$ cat src/rtl/output_buffer_logic_pkg.sv
// Shared packet definitions for the byte-serial link: packet layout and
// transmit FSM state encoding.
package output_buffer_logic_pkg;

    localparam int PKT_BYTES = 4;
    localparam int BYTE_W    = 8;
    localparam int PKT_W     = PKT_BYTES * BYTE_W;

    // Byte 0 is the most significant byte and goes on the wire first.
    typedef logic [0:PKT_BYTES-1][BYTE_W-1:0] pkt_t;

    typedef enum logic [1:0] {
        ST_IDLE,
        ST_SEND,
        ST_GAP
    } tx_state_e;

endpackage

$ cat src/rtl/output_buffer_logic_pkt_queue.sv
// Show-ahead circular packet queue: the head entry is visible combinationally
// on data_out whenever the queue is not empty.
module pkt_queue
    import output_buffer_logic_pkg::*;
#(
    parameter int DEPTH = 4
) (
    input  logic                     clock,
    input  logic                     reset_n,
    input  logic                     we,
    input  logic                     re,
    input  pkt_t                     data_in,
    output pkt_t                     data_out,
    output logic                     full,
    output logic                     empty,
    output logic [$clog2(DEPTH):0]   count
);

    localparam int PTR_W = $clog2(DEPTH);
    localparam int CNT_W = PTR_W + 1;

    pkt_t             mem [DEPTH];
    logic [PTR_W-1:0] wr_ptr;
    logic [PTR_W-1:0] rd_ptr;
    logic             push_ok;
    logic             pop_ok;

    // Gating on registered full/empty means a pop never frees room for a
    // same-cycle push when full, and an empty queue never falls through.
    assign push_ok  = we && !full;
    assign pop_ok   = re && !empty;
    assign full     = (count == CNT_W'(DEPTH));
    assign empty    = (count == '0);
    assign data_out = mem[rd_ptr];

    always_ff @(posedge clock or negedge reset_n) begin
        if (!reset_n) begin
            wr_ptr <= '0;
            rd_ptr <= '0;
            count  <= '0;
        end else begin
            if (push_ok) wr_ptr <= wr_ptr + 1'b1;
            if (pop_ok)  rd_ptr <= rd_ptr + 1'b1;
            case ({push_ok, pop_ok})
                2'b10:   count <= count + 1'b1;
                2'b01:   count <= count - 1'b1;
                default: count <= count;
            endcase
        end
    end

    always_ff @(posedge clock) begin
        if (push_ok) mem[wr_ptr] <= data_in;
    end

endmodule

$ cat src/rtl/output_buffer_logic.sv
// Transmit side of the byte-serial link: queues packets and sends each as a
// 4-byte burst on payload/put_outbound, followed by a mandatory idle gap.
module output_buffer_logic
    import output_buffer_logic_pkg::*;
#(
    parameter int DEPTH = 4,
    parameter int GAP   = 1
) (
    input  logic              clock,
    input  logic              reset_n,
    input  pkt_t              pkt_in,
    input  logic              pkt_in_avail,
    input  logic              allow,
    output logic              full,
    output logic              empty,
    output logic              overflow,
    output logic              put_outbound,
    output logic [BYTE_W-1:0] payload
);

    localparam int CNT_W = $clog2(DEPTH) + 1;
    localparam int GAP_W = (GAP > 1) ? $clog2(GAP) : 1;

    tx_state_e        state;
    tx_state_e        state_nxt;
    logic             load;
    logic [1:0]       byte_cnt;
    logic [GAP_W-1:0] gap_cnt;
    logic             last_byte;
    logic             gap_last;
    pkt_t             head;
    logic [PKT_W-1:0] shreg;
    logic [CNT_W-1:0] count;

    pkt_queue #(.DEPTH(DEPTH)) u_queue (
        .clock    (clock),
        .reset_n  (reset_n),
        .we       (pkt_in_avail),
        .re       (load),
        .data_in  (pkt_in),
        .data_out (head),
        .full     (full),
        .empty    (empty),
        .count    (count)
    );

    assign last_byte = (byte_cnt == 2'd3);
    assign gap_last  = (gap_cnt == GAP_W'(GAP - 1));

    // The final gap cycle makes the IDLE decision itself, so consecutive
    // bursts are separated by exactly GAP low cycles.
    always_comb begin
        state_nxt = state;
        load      = 1'b0;
        case (state)
            ST_IDLE: begin
                if (!empty && allow) begin
                    load      = 1'b1;
                    state_nxt = ST_SEND;
                end
            end
            ST_SEND: begin
                if (last_byte) state_nxt = ST_GAP;
            end
            ST_GAP: begin
                if (gap_last) begin
                    if (!empty && allow) begin
                        load      = 1'b1;
                        state_nxt = ST_SEND;
                    end else begin
                        state_nxt = ST_IDLE;
                    end
                end
            end
            default: state_nxt = ST_IDLE;
        endcase
    end

    always_ff @(posedge clock or negedge reset_n) begin
        if (!reset_n) begin
            state        <= ST_IDLE;
            byte_cnt     <= '0;
            gap_cnt      <= '0;
            put_outbound <= 1'b0;
            payload      <= '0;
            overflow     <= 1'b0;
        end else begin
            state    <= state_nxt;
            overflow <= pkt_in_avail && (count == CNT_W'(DEPTH));
            if (load) begin
                put_outbound <= 1'b1;
                payload      <= head[0];
                byte_cnt     <= '0;
            end else if (state == ST_SEND && !last_byte) begin
                payload  <= shreg[PKT_W-1 -: BYTE_W];
                byte_cnt <= byte_cnt + 1'b1;
            end else begin
                put_outbound <= 1'b0;
                payload      <= '0;
            end
            if (state == ST_GAP) gap_cnt <= gap_cnt + 1'b1;
            else                 gap_cnt <= '0;
        end
    end

    // Byte 0 goes straight to payload at load; shreg holds the bytes still to send.
    always_ff @(posedge clock) begin
        if (load)
            shreg <= {head[1], head[2], head[3], {BYTE_W{1'b0}}};
        else if (state == ST_SEND)
            shreg <= {shreg[PKT_W-BYTE_W-1:0], {BYTE_W{1'b0}}};
    end

endmodule

$ cat config.mk
export PLATFORM = asap7
export DESIGN_NAME = output_buffer_logic
export DESIGN_NICKNAME = d
export VERILOG_FILES = /design/src/rtl/output_buffer_logic_pkg.sv /design/src/rtl/output_buffer_logic_pkt_queue.sv /design/src/rtl/output_buffer_logic.sv
export SDC_FILE = /design/constraint.sdc
export NUM_CORES = 1
export LEC_CHECK = 0
export BUFFER_PORTS_ARGS = -buffer_cell BUFx4_ASAP7_75t_R
export CELL_PAD_IN_SITES_DETAIL_PLACEMENT = 1
export CELL_PAD_IN_SITES_GLOBAL_PLACEMENT = 1
export CORE_ASPECT_RATIO = 0.6
export CORE_MARGIN = 0.75
export CORE_UTILIZATION = 33
export CORNER = TC
export DETAILED_ROUTE_END_ITERATION = 6
export GPL_ROUTABILITY_DRIVEN = 1
export PLACE_DENSITY_LB_ADDON = 0.1
export SYNTH_ARGS = -nofsm -noshare
export SYNTH_HDL_FRONTEND = slang
export SYNTH_SLANG_ARGS = --single-unit
$ cat constraint.sdc
# times in ps, capacitances in fF
create_clock -name clock -period 345 [get_ports clock]
set_input_delay 51.75 -clock clock [delete_from_list [all_inputs] [get_ports clock]]
set_output_delay 51.75 -clock clock [all_outputs]
set_load 1 [all_outputs]
* Word level (Yosys, flattened, before mapping) *
Memory sizes are Yosys's and may differ from the RTL's.
Cells that the tools add are included.

word-level totals
  flip-flop bits (word level) = 46
  RAM bits = 128
  input bits = 36
  output and inout port bits = 12
  word-level logic and storage cells = 61
  memories kept = 1

operators by class
  add/subtract/negate cells = 6
  eq/ne operators = 10
  multiplexer cells = 20
  reduce and logical (&&, ||, !) cells = 14

memories
  memory       depth  width  rd ports  clocked after Yosys merged registers in  write ports  line                                 source
  u_queue.mem  4      32     1         0                                        1            output_buffer_logic_pkt_queue.sv:22  pkt_t mem [DEPTH];

operators with widths
  kind                   count
  $mux W32               2
  $mux W8                2
  $mux W2                5
  $mux W1                8
  $add A2 B1 Y2 const B  3
  $eq A2 B2 Y1 const B   3
  $ne A2 B2 Y1 const B   3
  $pmux W2 S3            1
  $pmux W3 S2            1
  $reduce_bool A2 Y1     3
  $logic_and A1 B1 Y1    5
  $eq A2 B1 Y1 const B   2
  $add A3 B1 Y3 const B  1
  $eq A3 B3 Y1 const B   1
  $logic_not A1 Y1       3
  $logic_not A3 Y1       1
  $reduce_and A3 Y1      1
  $sub A3 B1 Y3 const B  1
  $logic_not A2 Y1       1
  $ne A2 B1 Y1 const B   1
  $pmux W1 S2            1
  $add A1 B1 Y1 const B  1

* Longest topological paths before layout *
Gate-level depths: netlist of the first run.

  depth in word-level cells = 9
  depth in mapped cells = 7
  depth with buffers taken out = 4

* By module *
A second synthesis of the first run with hierarchy kept.

second synthesis, totals
  cells, all modules = 900
  area total of the unflattened synthesis = 119.177 µm²

by module, submodules not included
  module               times used  cells each  area an instance (µm²)  sequential area each (µm²)
  pkt_queue            1           709         92.802                  39.978
  output_buffer_logic  1           191         26.375                  12.685

* Least setup slack after synthesis of the first run *
No wires, ideal clock.

  kind = reg-to-reg
  from = register state[0]
  to = register shreg[21]
  data arrival time = 231.3 ps
  required time = 324.7 ps
  slack = 93.5 ps
  cell stages (with the launch flop) = 7
  buffers on the path = 2
  path through = DFFASRHQNx1 OA211x2 BUFx6f AND2x4 NOR2x2 BUFx3 AO221x2

on the way
  cells in the longest elaborated chain, start to end = 3
  elaborated cells between the ends (all ways) = 6
  classes of those cells = eq/ne (2); mux (2); reduce/logical (2)

RTL lines
  what                                              line                        source
  from (decl)                                       output_buffer_logic.sv:24   tx_state_e state;
  from (signal assigned)                            output_buffer_logic.sv:88   state <= state_nxt;
  $eq A2 B2 Y1 or $logic_not A2 Y1 (tied branches)  output_buffer_logic.sv:55   case (state)
  $pmux W1 S2                                       output_buffer_logic.sv:55
  $mux W32 or $reduce_bool A2 Y1 (tied branches)    n/a
  to (signal assigned)                              output_buffer_logic.sv:109  shreg <= {head[1], head[2], head[3], {BYTE_W{1'b0}}};
  to (signal assigned)                              output_buffer_logic.sv:111  shreg <= {shreg[PKT_W-BYTE_W-1:0], {BYTE_W{1'b0}}};
  to (decl)                                         output_buffer_logic.sv:32   logic [PKT_W-1:0] shreg;

Parallel ways exist; a longest one is shown, timed or not.
A chain may end at the register's enable or synchronous reset.

* Final worst setup path of the first run *
  from = register u_queue.count[2]
  to = output empty

on the way
  cells in the longest elaborated chain, start to end = 1

RTL lines
  what                    line                                 source
  from (decl)             output_buffer_logic_pkt_queue.sv:16  output logic [$clog2(DEPTH):0] count
  from (signal assigned)  output_buffer_logic_pkt_queue.sv:45  2'b10: count <= count + 1'b1;
  from (signal assigned)  output_buffer_logic_pkt_queue.sv:46  2'b01: count <= count - 1'b1;
  from (signal assigned)  output_buffer_logic_pkt_queue.sv:47  default: count <= count;
  $logic_not A3 Y1        output_buffer_logic_pkt_queue.sv:33  assign empty = (count == '0);
  to (decl)               output_buffer_logic.sv:15            output logic empty,

No other way between the ends.

==> impl_metrics.env, run 1 <==
export IMPL_outcome="finished clean"
export IMPL_timing_setup_tns_ps=0
export IMPL_crit_type="reg2out"
export IMPL_period_share_pct=93.5
export IMPL_fin_cells=1093
export IMPL_finalHoldViolCount=0
export IMPL_dp_slack_ps=44.2
export IMPL_fin_crit_ps=323
export IMPL_multi_input_area_um2=49.7
export IMPL_synth_top_area_share_pct=38.2
export IMPL_crit_slowest_cell="DFFASRHQNx1"
export IMPL_max_stage_delay_ps=89
export IMPL_synthArstFlopShare_pct=12.6
export IMPL_cts_buffers_inserted=17
export IMPL_synth_most_common_cell="INVx1"
export IMPL_crit_buf_inv=3
export IMPL_cp_top_family="flip-flops"
export IMPL_final_core_util_pct=37.4
export IMPL_worst_pin_slew_ps=109
export IMPL_start_util_pct=33.5
export IMPL_dr_total_vias=8090
export IMPL_leakagePower_nw=108
export IMPL_initialDrtViolationCount=178
export IMPL_regArea_um2=52.7
export IMPL_wl_per_cell_um=2.61
export IMPL_antenna_cells=0
export IMPL_finish_net_count=1011
export IMPL_pin_count=48
export IMPL_synth_top_cell_by_area="DFFHQNx1"
export IMPL_cts_resized=0
export IMPL_rows=53
export IMPL_ys_ff_latch=174
export IMPL_io_buffer_count=47
export IMPL_cts_tree="built"
export IMPL_postRouteWirelength_um=2850
export IMPL_cts_reportedPaths_clkPinSlew_ps=14
export IMPL_end_kind="output port"
export IMPL_htreeDepth=4
export IMPL_gp_congestion=0.546
export IMPL_fmaxAchievable_ghz=3.10
export IMPL_yosysSeqAreaShare_pct=45.3
export IMPL_required_ps=293
export IMPL_synth_area_leaders="DFFHQNx1 (38%), OA21x2 (8.3%), DFFASRHQNx1 (7.2%)"
export IMPL_vdd_ir_drop_max_v=0.00637
export IMPL_nFillCells=2013
export IMPL_rsz0062_at_grt="false"
export IMPL_drt_pass1_iterations=5
export IMPL_die_area_um2=412
export IMPL_timing_max_cap_violations=0
export IMPL_ys_types=31
export IMPL_die_x_um=25.7
export IMPL_chipHeight_um=16.0
export IMPL_yosys_warnings=1
export IMPL_fin_ws_ps=22.5
export IMPL_cts_sinks=174
export IMPL_grt_max_degree=44
export IMPL_syn_area_um2=116
export IMPL_p_total_mw=3.40
export IMPL_start_kind="register"
export IMPL_hp_class="in2reg"
export IMPL_powerDensity_nw_per_um2=26300
export IMPL_clock_latency_ps=84
export IMPL_max_slew_margin_pct=66.0
export IMPL_core_area_um2=346
export IMPL_fin_worst_skew_ps=11.1
export IMPL_path_cells="NAND3x1 -> BUFx3 -> INVx1 -> BUFx4"
export IMPL_syn2layout_area_growth_pct=11.5
export IMPL_grt_pass1_wl_um=4240
export IMPL_cp_max_fo=10
export IMPL_maxSlewViolCount=0
export IMPL_cts_path_max_buffers=2
export IMPL_placedCellCount=1055
export IMPL_drive_above_1_share_pct=31.1
export IMPL_synth_area_per_cell_um2=0.126
export IMPL_dp_hpwl_um=1840
export IMPL_ant_nets=0
export IMPL_cts_root_buf="BUFx8"
export IMPL_setup_viol=0
export IMPL_via_per_inst=7.40
export IMPL_yosys_top_cells_count="INVx1 (169), DFFHQNx1 (152), OA21x2 (95), OR3x1 (77), AO21x1 (68)"
export IMPL_arrival_ps=271
export IMPL_drcViolationCount=0
export IMPL_syn_inst=923
export IMPL_grt_pass1_vias=7305
export IMPL_synthFlopType="DFFHQNx1"
export IMPL_grtUsageTotal_pct=8.46
export IMPL_grt_overflow_total=0
[cell type report]
type                    count  area share, %
flip-flops and latches    174           40.7
multi-input cells         505           38.4
repair buffers             83           6.47
inverters                 172           5.84
clock buffers              28           5.33
well taps                 106           2.39
tie cells                  22          0.743
clock inverters             3          0.169
[final timing paths]
path,start,endpoint,slack (ps),cells after the start
max,u_queue.count[2],empty,22,4
max reg2reg,state[0],shreg[26],42,5
min reg2reg,shreg[24],payload[0],60,2
min in group asynchronous,reset_n,byte_cnt[1],24,3
min,pkt_in[24],u_queue.mem[0][24],7,2
max in group asynchronous,reset_n,u_queue.count[2],287,3
[per-stage QoR]
stage | instance area [um2] | hold WS [ps]
global route | 130 | 1.64
CTS | 129 | 2.54
floorplan | 117 | 30.6
detailed placement | 122 | 64.6
global placement | 122 | 64.5
finish | 130 | 6.87
[cells in the final DEF (no fill, tap or decap), types with 4 or more instances in the layout]
cell           n
OA211x2       60
TIEHIx1       22
AO21x1        68
BUFx3         27
OA21x2        95
AO221x1        6
AO32x1         8
OR3x1         77
AND2x2         4
DFFHQNx1     152
DFFASRHQNx1   22
BUFx6f         6
BUFx16f       16
AO21x2        13
BUFx4f         4
AND3x1        65
BUFx4         47
NOR2x1        21
NAND2x1       62
BUFx2          6
AO221x2       10
INVx1        169
[flip-flops by register name (all words and copies together), names as in the netlist]
register / flops
u_queue.mem: 128
shreg: 24
payload: 8
u_queue.count: 3
byte_cnt: 2
state: 2
u_queue.rd_ptr: 2
u_queue.wr_ptr: 2
gap_cnt: 1
overflow: 1
put_outbound: 1
[cell families (layout without fill, tap and decap cells)]
| kind of cell | count (synthesis) | in the layout | share of synthesized area (%) |
|---|---|---|---|
| buffers and inverters | 243 | 286 | 11.8 |
| XOR/XNOR | 3 | 3 | 0.414 |
| AND/OR/NAND/NOR | 234 | 234 | 17.9 |
| other | 1 | 22 | 0.0377 |
| flip-flops | 174 | 174 | 45.3 |
| AO/OA/AOI/OAI | 268 | 268 | 24.6 |
[routing by layer]
metal	GRT usage, %	vias up	routed length [um]
M1	-	3139	-
M2	23.8	4606	1520
M3	13.9	283	1140
M4	1.92	62	138
M5	2.04	0	51
M6	0	0	0
M7	0	-	0
[what timing repair did]
action,in CTS,in global routing
setup endpoints to repair,0,1
endpoints found under the hold margin,22,0
hold buffers,2,0
setup buffers,0,5
[where the power goes]
group / internal [mW] / leakage, nW / switching [mW]
combinational: 0.726 / 58.8 / 0.737
clock: 0.415 / 10.8 / 0.250
sequential: 1.12 / 38.4 / 0.150
[worst reg2reg max path: stages (launching register included)]
cell	delay, ps
DFFASRHQNx1	73
OA211x2	71
AND2x4	48
BUFx3	41
OA21x2	23
AO221x2	35
Note: power is estimated with default switching activity, not from simulation.
==> inputs of run 2 (changes only) <==
SYNTH_HIERARCHICAL = 1   (was unset)
SYNTH_MINIMUM_KEEP_SIZE = 0   (was unset)
==> impl_metrics.env, run 2 <==
export IMPL_ys_types=32
export IMPL_maxSlewViolCount=0
export IMPL_max_slew_margin_pct=56.3
export IMPL_r2r_slack_ps=41
export IMPL_synth_most_common_cell="DFFHQNx1"
export IMPL_max_stage_delay_ps=79
export IMPL_cts_tree="built"
export IMPL_leakagePower_nw=107
export IMPL_crit_slowest_cell="DFFASRHQNx1"
export IMPL_ant_nets=0
export IMPL_hp_class="in2reg"
export IMPL_setup_viol=0
export IMPL_yosys_top_cells_count="DFFHQNx1 (152), AO21x2 (114), INVx1 (112), NOR2x1 (98)"
export IMPL_holdCritStartpoint="pkt_in[2]"
export IMPL_arrival_ps=368
export IMPL_top_regs="u_queue/mem (128), shreg (24), payload (8)"
export IMPL_timing_setup_tns_ps=0
export IMPL_initialDrtViolationCount=175
export IMPL_worst_pin_slew_ps=140
export IMPL_final_core_util_pct=36.4
export IMPL_regMostFlops="u_queue/mem"
export IMPL_rsz0062_at_grt="false"
export IMPL_timing_rr_start="u_queue/rd_ptr[0]"
export IMPL_rows=54
export IMPL_cts_sinks=174
export IMPL_layout_commonest_cell="DFFHQNx1"
export IMPL_timing_max_cap_violations=0
export IMPL_gp_congestion=0.537
export IMPL_cts_root_buf="BUFx8"
export IMPL_start_util_pct=33.3
export IMPL_yosysSeqAreaShare_pct=44.2
export IMPL_syn2layout_area_growth_pct=9.25
export IMPL_final_cell_mix="DFFHQNx1 (152), AO21x2 (114), INVx1 (112)"
export IMPL_min_path_cells=2
export IMPL_dp_hpwl_um=1670
export IMPL_required_ps=409
export IMPL_outcome="finished clean"
export IMPL_die_area_um2=422
export IMPL_syn_inst=900
export IMPL_powerDensity_nw_per_um2=27200
export IMPL_synth_area_per_cell_um2=0.132
export IMPL_finalHoldViolCount=0
export IMPL_clock_latency_ps=82
export IMPL_timing_rr_end="shreg[21]"
export IMPL_grt_overflow_total=0
export IMPL_hold_slack_ps=4.93
export IMPL_synth_top_cell_by_area="DFFHQNx1"
export IMPL_cp_max_fo=56
export IMPL_synthFlopType="DFFHQNx1"
export IMPL_wl_per_cell_um=2.37
export IMPL_die_x_um=26.0
export IMPL_antenna_cells=0
export IMPL_finish_net_count=987
export IMPL_grtUsageTotal_pct=7.53
export IMPL_core_area_um2=357
export IMPL_r2r_cells=6
export IMPL_worstSetupEndpoint="shreg[21]"
export IMPL_postRouteWirelength_um=2540
export IMPL_regArea_um2=52.7
export IMPL_cts_path_max_buffers=2
export IMPL_start_kind="register"
export IMPL_grt_pass1_wl_um=3920
export IMPL_drive_above_1_share_pct=34.2
export IMPL_io_buffer_count=47
export IMPL_htreeDepth=4
export IMPL_vdd_ir_drop_max_v=0.00573
export IMPL_via_per_inst=7.08
export IMPL_fin_crit_ps=304
export IMPL_largest_register_ffs=128
export IMPL_cts_reportedPaths_clkPinSlew_ps=14
export IMPL_grt_max_degree=57
export IMPL_ys_ff_latch=174
export IMPL_multi_input_area_um2=53.5
export IMPL_dr_total_vias=7586
export IMPL_end_kind="register"
export IMPL_yosys_warnings=33
export IMPL_grt_pass1_vias=7058
export IMPL_chipHeight_um=16.2
export IMPL_drt_pass1_iterations=4
export IMPL_path_cells="BUFx10 -> NAND2x1 -> OA21x2 -> AO21x1 -> AND3x1 -> AO31x2"
export IMPL_period_share_pct=88.0
export IMPL_synth_area_leaders="DFFHQNx1 (37%), AO21x2 (9.8%), NOR2x1 (7.2%)"
export IMPL_cp_startpoint="u_queue/rd_ptr[0]"
export IMPL_nFillCells=2057
export IMPL_cts_buffers_inserted=17
export IMPL_fmaxAchievable_ghz=3.29
export IMPL_synthArstFlopShare_pct=12.6
export IMPL_drcViolationCount=0
export IMPL_synth_top_area_share_pct=37.2
export IMPL_pin_count=48
export IMPL_syn_area_um2=119
export IMPL_crit_type="reg2reg"
export IMPL_fin_worst_skew_ps=8.48
run 2: changes by cell type after synthesis, moves of 10 or more:
cell / change
AO21x2: +101
AO221x2: -10
BUFx12f: +12
BUFx2: -18
INVx1: -57
NOR2x1: +77
OA211x2: -20
OA21x2: -54
OR3x1: -64
run 2: routing by layer:
layer / track usage [%] / vias to the layer above / share of wire [%] / routed length [um]
M2: 20.9 / 4244 / 52 / 1330
M5: 2.13 / 0 / 2.1 / 53
M6: 0 / 0 / 0 / 0
M1: - / 3058 / - / -
M3: 12.1 / 238 / 39 / 1000
M7: 0 / - / 0 / 0
M4: 2.14 / 46 / 6.1 / 154
run 2: how the worst min path moves through the flow:
stage	slack, ps	to
3_5_place_dp	65	payload[6]
6_report	5	u_queue/mem[2][2]
2_1_floorplan	31	byte_cnt[0]
5_1_grt	0.4	u_queue/mem[3][0]
4_1_cts	0.6	u_queue/mem[2][1]
3_3_place_gp	65	payload[3]
run 2: cell families (layout without fill, tap and decap cells):
logic type	Yosys count	in the layout	share of synthesized area, %
flops	174	174	44.2
xor+xnor	5	5	0.673
other cells	2	22	0.0734
simple gates	247	247	18.3
buf+inv	182	226	10.8
compound gates	290	290	25.9
run 2: metrics by stage:
step	power, mW	cell area, um2	std cells	worst slack, ps
floorplan	2.79	120	920	2.11
global placement	2.93	123	1034	59.2
detailed placement	2.93	123	1034	56.6
CTS	3.57	130	1072	47.4
global route	3.69	130	1072	40.5
finish	3.54	130	1072	41.2
run 2: cell type report:
type	instances	area share (%)
multi-input cells	542	41.1
flip-flops and latches	174	40.4
repair buffers	80	6.24
clock buffers	28	4.96
inverters	114	3.85
well taps	108	2.42
tie cells	22	0.739
clock inverters	4	0.246
run 2: what timing repair did:
| action | 4_1_cts | 5_1_grt |
|---|---|---|
| setup buffers | 0 | 0 |
| gates resized for setup | 0 | 0 |
| hold endpoints to repair | 27 | 0 |
| hold buffers | 6 | 0 |
run 2: report_power, final:
part | leakage (nW) | switching (mW) | internal [mW] | total [mW]
clock network | 10.1 | 0.250 | 0.384 | 0.634
registers | 38.5 | 0.178 | 1.13 | 1.31
logic | 58.1 | 0.755 | 0.847 | 1.60
total | 107 | 1.18 | 2.36 | 3.54
run 2: worst max-delay path, delay by kind of cell, from the launching register on:
| family | cells | cell delay (ps) |
|---|---|---|
| DFF | 1 | 79 |
| AOI/OAI and AO/OA | 3 | 70 |
| buffers and inverters | 1 | 41 |
| and+or+nand+nor | 2 | 61 |
